[src/rtl/pipeline_pkg.sv]
// Shared constants and encodings for the pipeline sequencing controller:
// next-PC source codes, mul/div tracker states and the register-number width.
package pipeline_pkg;

  localparam int REG_W = 5;

  localparam logic [1:0] PC_SEL_SEQ = 2'b00;
  localparam logic [1:0] PC_SEL_BR  = 2'b01;
  localparam logic [1:0] PC_SEL_JMP = 2'b10;

  typedef enum logic {
    IDLE = 1'b0,
    BUSY = 1'b1
  } muldiv_state_t;

endpackage

[src/rtl/muldiv_timer.sv]
// Tracks occupancy of the multi-cycle mul/div unit and pulses done in the
// last busy cycle, when the result becomes valid.
module muldiv_timer
  import pipeline_pkg::*;
#(
  parameter int MULDIV_CYCLES = 32
) (
  input  logic clk,
  input  logic rst_n,
  input  logic start,
  output logic busy,
  output logic done
);

  localparam logic [5:0] LOAD_VALUE = 6'(MULDIV_CYCLES - 1);

  muldiv_state_t state, state_next;
  logic [5:0]    count, count_next;

  always_ff @(posedge clk) begin
    if (!rst_n) begin
      state <= IDLE;
      count <= '0;
    end else begin
      state <= state_next;
      count <= count_next;
    end
  end

  // A start seen while BUSY cannot be legal (the issuer is stalled in ID),
  // so it is simply not looked at in that state.
  always_comb begin
    state_next = state;
    count_next = count;
    busy       = 1'b0;
    done       = 1'b0;
    case (state)
      IDLE: begin
        if (start) begin
          state_next = BUSY;
          count_next = LOAD_VALUE;
        end
      end
      BUSY: begin
        busy = 1'b1;
        if (count == 6'd0) begin
          done       = 1'b1;
          state_next = IDLE;
        end else begin
          count_next = count - 6'd1;
        end
      end
    endcase
  end

endmodule

[src/rtl/pipeline_hazard_ctrl.sv]
// Pipeline sequencing controller: load-use and HI/LO interlocks, branch/jump
// redirection and the saturating stall performance counter.
module pipeline_hazard_ctrl
  import pipeline_pkg::*;
#(
  parameter int MULDIV_CYCLES = 32,
  parameter int STALL_CNT_W   = 16
) (
  input  logic                   clk,
  input  logic                   rst_n,
  input  logic [REG_W-1:0]       rs_id,
  input  logic [REG_W-1:0]       rt_id,
  input  logic                   uses_rs_id,
  input  logic                   uses_rt_id,
  input  logic                   hilo_use_id,
  input  logic                   jump_id,
  input  logic                   mem_read_ex,
  input  logic [REG_W-1:0]       wr_reg_ex,
  input  logic                   branch_taken_ex,
  input  logic                   muldiv_start_ex,
  output logic                   keep_pc,
  output logic                   keep_if_id,
  output logic                   reset_if_id,
  output logic                   bubble_id_ex,
  output logic [1:0]             pc_sel,
  output logic                   muldiv_busy,
  output logic                   muldiv_done,
  output logic [STALL_CNT_W-1:0] stall_count
);

  logic timer_busy;
  logic timer_done;
  logic load_use;
  logic hilo_stall;
  logic stall;
  logic stall_cycle;

  muldiv_timer #(
    .MULDIV_CYCLES(MULDIV_CYCLES)
  ) u_muldiv_timer (
    .clk  (clk),
    .rst_n(rst_n),
    .start(muldiv_start_ex),
    .busy (timer_busy),
    .done (timer_done)
  );

  assign load_use = mem_read_ex && (wr_reg_ex != '0) &&
                    ((uses_rs_id && (rs_id == wr_reg_ex)) ||
                     (uses_rt_id && (rt_id == wr_reg_ex)));

  // The result is valid in the done cycle, so a waiting mfhi goes through then.
  assign hilo_stall = hilo_use_id && timer_busy && !timer_done;
  assign stall      = load_use || hilo_stall;

  assign muldiv_busy = timer_busy && rst_n;
  assign muldiv_done = timer_done && rst_n;

  // A taken branch wins over everything: the ID instruction is on the wrong path.
  always_comb begin
    keep_pc      = 1'b0;
    keep_if_id   = 1'b0;
    reset_if_id  = 1'b0;
    bubble_id_ex = 1'b0;
    pc_sel       = PC_SEL_SEQ;
    stall_cycle  = 1'b0;
    if (rst_n) begin
      if (branch_taken_ex) begin
        pc_sel       = PC_SEL_BR;
        reset_if_id  = 1'b1;
        bubble_id_ex = 1'b1;
      end else if (stall) begin
        keep_pc      = 1'b1;
        keep_if_id   = 1'b1;
        bubble_id_ex = 1'b1;
        stall_cycle  = 1'b1;
      end else if (jump_id) begin
        pc_sel      = PC_SEL_JMP;
        reset_if_id = 1'b1;
      end
    end
  end

  always_ff @(posedge clk) begin
    if (!rst_n) begin
      stall_count <= '0;
    end else if (stall_cycle && (stall_count != '1)) begin
      stall_count <= stall_count + 1'b1;
    end
  end

endmodule

[config.mk]
export PLATFORM = ihp-sg13g2
export DESIGN_NAME = pipeline_hazard_ctrl
export DESIGN_NICKNAME = d
export VERILOG_FILES = /design/src/rtl/pipeline_pkg.sv /design/src/rtl/muldiv_timer.sv /design/src/rtl/pipeline_hazard_ctrl.sv
export SDC_FILE = /design/constraint.sdc
export NUM_CORES = 1
export LEC_CHECK = 0
export BUFFER_PORTS_ARGS = -buffer_cell sg13g2_buf_2
export CAP_MARGIN = 10
export CELL_PAD_IN_SITES_DETAIL_PLACEMENT = 1
export CELL_PAD_IN_SITES_GLOBAL_PLACEMENT = 1
export CORE_MARGIN = 20
export CORE_UTILIZATION = 41
export DETAILED_ROUTE_END_ITERATION = 12
export GPL_TIMING_DRIVEN = 0
export HOLD_SLACK_MARGIN = 0.15
export PLACE_DENSITY_LB_ADDON = 0.1
export SYNTH_ARGS = -nofsm -noshare
export SYNTH_HDL_FRONTEND = slang
export SYNTH_SLANG_ARGS = --single-unit
[constraint.sdc]
create_clock -name clk -period 1.7 [get_ports clk]
set_clock_uncertainty 0.2 [all_clocks]
set_input_delay 0.34 -clock clk [delete_from_list [all_inputs] [get_ports clk]]
set_output_delay 0.34 -clock clk [all_outputs]
set_load 0.05 [all_outputs]
==> results.md, run 1 <==
- Root buffer cell: buf_4
- Synthesis Warnings: 1
- Worst path bufs/invs: 5
- Final min period: approximately 2000 ps
- Worst-path cell chain: buf_8, xor2_1, nor4_2, a22oi_1, o21ai_1, buf_2, buf_8, nand2_2, nor2_2, buf_8, buf_16
- Primary FF master, synth: dfrbpq_1
- Tap Count: 0
- Synthesis-stage register bit count: 23
- Hold path depth: 2
- Worst path slowest cell: nor4_2
- Post-route cell area: slightly below 4000 um^2
- Nets: about 310
- FMAX: between 400 and 500 MHz
- CP Capture Type: output pin
- Unrepaired setup endpoints after global routing: yes
- Vias post-DR: around 1600
- Final WL: approximately 8.0 mm
- Max incr delay on CP: 160 ps
- Via density: between 5 and 6
- Final setup viols: 12
- Crit path top cell by count: buf_8
- Die Ht: 121.1 um
- Worst path depth: 11
- Yosys top cell by area: dfrbpq_1
- CP required: ~1200 ps
- Mapped Area: 2694 um^2
- Status: complete, but fails checks
- Drt drc: 0
- Core Area: between 6000 and 7000 um^2
- Chip width: ~120 um
- Cell Pwr Density: 317.1 nW/um^2
- Post-synthesis sequential area ratio: 0.4182
- Mean Syn Cell Area: 15.31 um^2
- Worst EP arrival: approximately 1500 ps
- Failing checks: setup timing
- Clock Path Buffers: 2
- Initial Util: 0.4420
- Slew Viols, Final: 0
- Final cell count without fillers: about 280
- Worst setup SP type: input port
- N_diodes: 0
- Post-Syn Instances: about 180
- Yosys cell types: 29
- Num CTS Buffers: 5
- # rows: 20
- Placed cell count: 251
- Final Cycle Share: 1.191
- Final WS setup: -325.0 ps
- Largest net degree at the start of global routing: 9
- Hold Slack: 172.8 ps
- Top Family by Delay on Critical Path: buffers and inverters
- Ranking of synthesized cells by area: dfrbpq_1 42%, mux2_1 8.1%, and2_1 7.1%
- Final Wtd Congestion: 0.5320
- Clk sink count: 23
- Worst Setup Path Type: in -> out
- ANT nets after route: 0
- Initial detailed-routing violation count: between 90 and 100
- Synth top cells by count: 23 x dfrbpq_1, 21 x and2_1, 21 x nor2_1
- Share of cells above drive strength 1: 0.2954
- DR WL/cell: around 28 um
- Share of the synthesized area in the top cell type: 0.4182
- Total gr overflow: 0
- Hold Fails Final Rpt: 0
- Number of global-route vias before repair: 1733
- CTS clock-pin slew for the worst setup and hold paths: 50 ps
- I/O pin count: 48
- H-tree level count: 2
- Port-buffer cells: 46
- Die area: ~15000 um^2
- Placed instance area: approximately 3400 um^2
- Initial antenna violation count: 0
- Worst Hold Class: reg -> reg
- VDD IR max: between 2 and 2.5 mV
- CTS tree: built
- Pleak: around 130 nW
- Clk Latency, worst-skew pair: ~200 ps
- Gr usage total: 0.07703
- Pre-antenna DRT Iters: 4
- Layout area overhead: 46.87%
- FF-to-FF path depth: 16
- Most frequent cell after synthesis: dfrbpq_1
- Max-fanout violation count: 0
- Max Cap Viol: 0
- First-pass GRT wire length: about 12 mm
- Worst slew pin tran: about 360 ps
- Rel. slew slack: 0.8559
- Crit Path Max Fanout: 3
- HPWL after detailed placement: between 5 and 6 mm
-- kinds of logic after synthesis --
group / count (synthesis) / share of synthesized area
AND/OR/NAND/NOR: 89 / 0.3158
AO/OA/AOI/OAI: 24 / 0.08753
flip-flops: 23 / 0.4182
buffers and inverters: 17 / 0.04108
multiplexers: 12 / 0.08081
XOR/XNOR: 10 / 0.05387
other: 1 / 0.002694
-- report_power, final --
part | total (mW) | switching, mW | internal [mW]
Sequential | 0.762 | 0.00983 | 0.752
Combinational | 0.246 | 0.126 | 0.121
Clock | 0.246 | 0.136 | 0.111
Total | 1.25 | 0.271 | 0.983
-- per-stage QoR --
step / util / total power [mW] / setup TNS [ps] / worst slack [ps]
floorplan: - / 0.8718 / -811.2 / -260.8
finish: 0.6491 / 1.255 / -1845 / -325.0
global route: 0.6491 / 1.302 / -2922 / -395.4
global placement: 0.5432 / 0.9198 / -2508 / -437.1
detailed placement: 0.5515 / 0.9335 / -5304 / -617.9
CTS: 0.6411 / 1.236 / -1626 / -270.6
-- registers in the layout, indices dropped and copies added, names as in the netlist --
signal                cells
stall_count              16
u_muldiv_timer.count      6
u_muldiv_timer.state      1
-- path summary, 6_finish.rpt --
path                                start                       to  slack (ps)
setup / recovery             wr_reg_ex[2]                  keep_pc        -330
hold / removal    u_muldiv_timer.count[3]  u_muldiv_timer.count[3]         170
setup reg to reg     u_muldiv_timer.state          stall_count[15]        -130
hold reg to reg   u_muldiv_timer.count[3]  u_muldiv_timer.count[3]         170
-- cells in the final DEF, fill, tap and decap left out, types with 11 or more instances in the layout --
master and n:
buf_2 44, buf_1 20, nand3_1 12, a21oi_1 11
nor2_1 17, dfrbpq_1 20, and2_1 20, tiehi 23
buf_8 13, mux2_1 12
-- metal layers --
metal   GRT usage  routed length [um]  up-vias
Metal5          0                   0        -
Metal4          0                 176        0
Metal3     0.1059                3093       28
Metal2     0.2162                4719      753
Metal1          -                   -      821
-- worst min-delay path: stages, from the launching register on --
cell and delay, ps:
dfrbpq_2 210, nand2b_1 80, a21oi_1 50
-- final cells by class --
type | instances | area (um^2)
sequential | 23 | 1132
timing repair buffer | 77 | 958.0
fill | 430 | 2139
inverter | 9 | 52.62
buffer | 8 | 78.02
multi-input combinational | 135 | 1491
tie | 23 | 166.9
clock buffer | 5 | 72.58
clock inverter | 1 | 5.443
-- what timing repair did --
item,CTS,global route
hold buffers,4,0
setup endpoints to repair,17,22
pin swaps,11,13
hold endpoints to repair,4,0
setup buffers,24,4
resized for setup,32,12
No activity file was read; power rests on OpenSTA's default activity.
==> run 2, diff against run 1 <==
--- a/config.mk
+++ b/config.mk
@@ -12,9 +12,9 @@
 export CORE_MARGIN = 20
 export CORE_UTILIZATION = 41
 export DETAILED_ROUTE_END_ITERATION = 12
-export GPL_TIMING_DRIVEN = 0
 export HOLD_SLACK_MARGIN = 0.15
 export PLACE_DENSITY_LB_ADDON = 0.1
+export SKIP_LAST_GASP = 1
 export SYNTH_ARGS = -nofsm -noshare
 export SYNTH_HDL_FRONTEND = slang
 export SYNTH_SLANG_ARGS = --single-unit
==> run 2 against run 1 <==
  * Via count shrank 3.4%
  * Setup slack better by 95 ps
  * Clock-buffer cell count unchanged
  * Clock power is 7% lower
  * Die area unchanged
  * The flow still finishes with violations (setup timing)
==> results.md, run 2 (synthesized netlist as in run 1, its figures left out) <==
- Critical Path End: reset_if_id
- CTS clock-pin slew for the worst setup and hold paths: approximately 40 ps
- ANT nets after route: 0
- Clk sink count: 23
- Final min period: 1930 ps
- Top Family by Delay on Critical Path: buffers and inverters
- Initial detailed-routing violation count: 44
- Initial Util: 0.4420
- Final WS setup: -230.4 ps
- Final setup viols: 6
- DR WL/cell: 25.48 um
- Worst setup startpoint: rt_id[0]
- FF-to-FF Start: u_muldiv_timer.count[0]
- Commonest non-fill, non-tap cell in the layout: buf_2
- HPWL after detailed placement: between 5 and 6 mm
- Crit path top cell by count: buf_8
- Clock Path Buffers: 2
- Drt drc: 0
- Hold Fails Final Rpt: 0
- Unrepaired setup endpoints after global routing: yes
- Vias post-DR: about 1500
- Worst setup SP type: input port
- Final Wtd Congestion: 0.5317
- Max Cap Viol: 0
- Num CTS Buffers: 5
- Internal power: slightly below 1 mW
- CP Capture Type: output pin
- Hold Slack: 153.9 ps
- Core Area: between 6000 and 7000 um^2
- Die area: 14660 um^2
- H-tree level count: 2
- Pre-antenna DRT Iters: 4
- Rel. slew slack: 0.8652
- Port-buffer cells: 47
- Worst Hold Class: reg -> reg
- CP required: between 1000 and 1500 ps
- Worst path bufs/invs: 4
- Worst path slowest cell: o21ai_1
- Filler cells: around 420
- Cell Pwr Density: roughly 310 nW/um^2
- FF-to-FF path depth: 15
- Share of cells above drive strength 1: 0.2464
- Worst-path cell chain: buf_16, xor2_1, nor4_2, a22oi_1, o21ai_1, buf_8, buf_8, o21ai_1, and2_2, buf_8
- Layout area overhead: 43.97%
- Worst path depth: 10
- Setup slack, reg-to-reg: 0 ps
- VDD IR max: 2.177 mV
- Seq pwr share: 0.631
- Biggest regs: stall_count: 16 flops, u_muldiv_timer.count: 6 flops, u_muldiv_timer.state: 1 flops
- Total gr overflow: 0
- CTS tree: built
- Final WL: around 7.0 mm
- Nets: approximately 300
- Power share of the combinational group: 0.179
- Chip width: 121.1 um
- Largest Register: stall_count
- Register area: roughly 1100 um^2
- Gr usage total: 0.06891
- Slew Viols, Final: 0
- Placed instance area: approximately 3400 um^2
- Max incr delay on CP: 180 ps
- Max reg flops: 16
- Clk Latency, worst-skew pair: between 150 and 200 ps
- Initial antenna violation count: 0
- Worst reg2reg path endpoint: stall_count[15]
- Post-layout util: 0.6363
- Crit Path Max Fanout: 5
- Via density: around 5.6
- Clock power share: 0.190
- Die Ht: 121.1 um
- Max-fanout violation count: 0
- Final Cycle Share: 1.136
- Status: complete, but fails checks
- Worst slew pin tran: between 300 and 400 ps
- # rows: 20
- Commonest non-fill, non-tap cells in the layout: 35 x buf_2, 28 x buf_1, 23 x tiehi, 20 x and2_1, 20 x dfrbpq_1
- Tap Count: 0
- I/O pin count: between 40 and 50
- Largest net degree at the start of global routing: 9
- Number of global-route vias before repair: ~1600
- Switching part of the total: 0.1967
- Worst Setup Path Type: in -> out
- Pleak: 134.6 nW
- FMAX: a little over 500 MHz
- Worst EP arrival: 1390 ps
- First-pass GRT wire length: between 10 and 15 mm
- Root buffer cell: buf_4
- N_diodes: 0
- Multi-input gate area: around 1500 um^2
- Post-route cell area: a little under 4000 um^2
- Hold path depth: 2
- Failing checks: setup timing
- Psw: 0.2371 mW
[run 2: cell count changes in the layout (fill, tap and decap cells not counted), sizes merged]
cell and delta:
dlygate4sd3 -1, buf -4
[run 2: repair_timing]
action	4_1_cts	5_1_grt
endpoints found under the setup margin	7	8
resized for setup	18	9
hold buffers	3	0
pin swaps	11	7
endpoints found under the hold margin	3	0
setup buffers	10	2
[run 2: worst min-delay path by stage]
stage,start,endpoint,slack (ps)
2_1_floorplan,u_muldiv_timer.count[5],u_muldiv_timer.count[5],60
3_3_place_gp,u_muldiv_timer.count[5],u_muldiv_timer.count[5],70
3_5_place_dp,u_muldiv_timer.count[5],u_muldiv_timer.count[5],80
4_1_cts,u_muldiv_timer.count[1],u_muldiv_timer.count[1],160
5_1_grt,stall_count[14],stall_count[15],200
6_report,u_muldiv_timer.count[1],u_muldiv_timer.count[1],150
[run 2: through the flow]
| stage | cells | power (mW) | setup TNS (ps) | worst slack (ps) |
|---|---|---|---|---|
| after floorplan | 198 | 0.8718 | -811.2 | -260.8 |
| after global placement | 256 | 0.9298 | -1670 | -206.1 |
| after detailed placement | 256 | 0.9371 | -2413 | -240.3 |
| after CTS | 275 | 1.194 | -887.2 | -181.4 |
| after global routing | 276 | 1.255 | -1815 | -317.1 |
| final | 276 | 1.205 | -1241 | -230.4 |
[run 2: worst register-to-register path: stages (launching register included)]
cell and delay [ps]:
dfrbpq_1 200, nor2_1 100, nand3b_1 150, nand3_1 80, o21ai_1 100, buf_8 110
nand2_2 40, buf_1 70, buf_1 70, buf_1 60, buf_1 70, buf_1 60
buf_1 70, buf_1 80, buf_1 80, o21ai_1 60
[run 2: cell type report]
type / instances / share of cell area
clock inverters: 1 / 0.001403
inverters: 9 / 0.01263
flip-flops and latches: 23 / 0.2919
multi-input cells: 135 / 0.3835
tie cells: 23 / 0.04303
repair buffers: 80 / 0.2488
clock buffers: 5 / 0.01871
[run 2: routing by layer]
metal | share of wire | vias up | global-route usage | wire, um
Metal5 | 0 | - | 0 | 0
Metal4 | 0.023 | 0 | 0 | 160
Metal3 | 0.40 | 29 | 0.09322 | 2811
Metal2 | 0.58 | 710 | 0.1955 | 4061
Metal1 | - | 809 | - | -
[run 2: power by group through the flow]
stage          logic [mW]  registers (mW)  clock network [mW]
2_1_floorplan       0.103           0.769                   0
3_3_place_gp        0.163           0.766                   0
3_5_place_dp        0.170           0.767                   0
4_1_cts             0.201           0.758               0.236
5_1_grt             0.236           0.760               0.259
6_report            0.216           0.760               0.228
==> run 3, diff against run 2 <==
--- a/config.mk
+++ b/config.mk
@@ -9,7 +9,6 @@
 export CAP_MARGIN = 10
 export CELL_PAD_IN_SITES_DETAIL_PLACEMENT = 1
 export CELL_PAD_IN_SITES_GLOBAL_PLACEMENT = 1
-export CORE_MARGIN = 20
 export CORE_UTILIZATION = 41
 export DETAILED_ROUTE_END_ITERATION = 12
 export HOLD_SLACK_MARGIN = 0.15
==> run 3 against run 2 <==
  * The run still ends with setup timing unresolved
  * Die area is 8.1% lower
  * Sequential share of layout area up 0.66 points
  * Combinational power fell by 4%
  * Utilization down 4.6 points
  * Global-route usage increased by 0.17 points
  * Non-clock buffer count down 8
  * Via count down 3.7%
  * Critical path type unchanged
  * Critical endpoint is now keep_pc
==> results.md, run 3 (synthesized netlist as in run 1, its figures left out) <==
- CTS clock-pin slew for the worst setup and hold paths: approximately 50 ps
- HPWL after detailed placement: a little over 5 mm
- Filler cells: around 450
- FMAX: between 500 and 600 MHz
- Worst reg2reg path endpoint: stall_count[3]
- Post-route cell area: between 3000 and 4000 um^2
- Core Area: between 6000 and 7000 um^2
- Max-fanout violation count: 0
- Worst slew pin tran: around 330 ps
- Hold Fails Final Rpt: 0
- Slew Viols, Final: 0
- Worst Hold Class: reg -> reg
- FF-to-FF path depth: 6
- Failing checks: setup timing
- I/O pin count: 48
- First-pass GRT wire length: around 11 mm
- Clk sink count: 23
- Switching part of the total: 0.1996
- Worst setup SP type: input port
- ANT nets after route: 0
- WL Metal2: 4.066 mm
- Worst Hold Endpoint: stall_count[15]
- Initial antenna violation count: 0
- Share of cells above drive strength 1: 0.2425
- Number of global-route vias before repair: between 1500 and 2000
- N_diodes: 0
- Status: complete, but fails checks
- Drt drc: 0
- DR WL/cell: approximately 25 um
- Num CTS Buffers: 5
- Gr usage total: 0.07061
- Power share of the combinational group: 0.173
- Commonest non-fill, non-tap cell in the layout: buf_2
- Pre-antenna DRT Iters: 4
- Rel. slew slack: 0.8697
- Port-buffer cells: 47
- Wire length on Metal4: about 70 um
- Chip width: between 100 and 150 um
- Worst Setup Path Type: in -> out
- Root buffer cell: buf_4
- Final WS setup: -139.9 ps
- Psw: roughly 0.24 mW
- Final min period: ~1800 ps
- Tap Count: 0
- Min-delay src: stall_count[14]
- VDD IR max: ~2.8 mV
- Cell Pwr Density: 317.1 nW/um^2
- Max reg flops: 16
- # rows: 21
- CP required: around 1200 ps
- Post-layout util: 0.5899
- Metal3 WL post-DR: around 2.5 mm
- Worst setup startpoint: rt_id[2]
- Hold Slack: approximately 170 ps
- Initial Util: 0.4209
- CP Capture Type: output pin
- Nets: between 200 and 300
- Via density: around 5.6
- Biggest regs: stall_count: 16 flops, u_muldiv_timer.count: 6 flops, u_muldiv_timer.state: 1 flops
- Seq pwr share: 0.634
- Clock Path Buffers: 2
- Setup slack, reg-to-reg: about 90 ps
- Die Ht: ~120 um
- CTS tree: built
- Die area: 13470 um^2
- Hold path depth: 2
- Placed instance area: ~3400 um^2
- FF-to-FF Start: stall_count[8]
- Total gr overflow: 0
- Largest net degree at the start of global routing: 9
- Final WL: between 6 and 7 mm
- Initial detailed-routing violation count: 52
- Post-placement setup slack: -200.2 ps
- Largest Register: stall_count
- Unrepaired setup endpoints after global routing: yes
- Layout area overhead: 40.13%
- Max Cap Viol: 0
- Final Cycle Share: 1.082
- Pleak: around 160 nW
- Final Wtd Congestion: around 0.53
- Vias post-DR: 1491
- Clock power share: 0.193
- Internal power: about 0.96 mW
- Worst EP arrival: ~1300 ps
- H-tree level count: 2
- Crit Path Max Fanout: 6
- Final setup viols: 5
- Commonest non-fill, non-tap cells in the layout: 35 x buf_2, 23 x dfrbpq_1, 23 x tiehi, 20 x and2_1, 20 x buf_1
- Clk Latency, worst-skew pair: 190 ps
[run 3: power by group through the flow]
stage	combinational (mW)	clock (mW)	sequential [mW]
floorplan	0.103	0	0.769
global placement	0.164	0	0.767
detailed placement	0.170	0	0.768
CTS	0.205	0.238	0.759
global route	0.227	0.260	0.760
finish	0.208	0.231	0.759
[run 3: routing by layer]
| metal | part of all wire | GRT usage |
|---|---|---|
| Metal2 | 0.62 | 0.2065 |
| Metal5 | 0 | 0 |
| Metal3 | 0.37 | 0.09181 |
| Metal4 | 0.011 | 0 |
[run 3: worst max path at each step]
| stage | cells past startpoint | to | slack, ps |
|---|---|---|---|
| after floorplan | 8 | keep_pc | -260 |
| after global placement | 9 | reset_if_id | -170 |
| after detailed placement | 9 | keep_pc | -200 |
| after CTS | 9 | keep_pc | -150 |
| after global routing | 9 | keep_if_id | -210 |
| final | 9 | keep_pc | -140 |
[run 3: stage by stage]
step | std cells | total power, mW | TNS [ps]
finish | 268 | 1.197 | -577.3
global route | 268 | 1.247 | -1006
CTS | 271 | 1.201 | -717.8
detailed placement | 256 | 0.9381 | -2167
global placement | 256 | 0.9310 | -1789
floorplan | 198 | 0.8718 | -811.2
[run 3: cell type report]
cell class	instances	area, um^2	area share
Multi-Input combinational cell	135	1488	0.3940
Sequential cell	23	1127	0.2984
Clock buffer	5	72.58	0.01922
Clock inverter	1	5.443	0.001442
Timing Repair Buffer	72	867.3	0.2297
Tie cell	23	166.9	0.04421
Inverter	9	48.99	0.01297
[run 3: timing repair]
action,4_1_cts,5_1_grt
hold endpoints to repair,3,0
gates resized for setup,20,4
setup buffers,6,2
pin swaps,12,3
hold buffers,3,0
endpoints found under the setup margin,5,13
[run 3: critical path, stage by stage]
cell	delay (ps)
buf_16	60
xor2_1	100
nor4_2	150
a22oi_1	100
o21ai_1	150
buf_8	120
nand2_2	50
nor2_2	110
buf_8	120
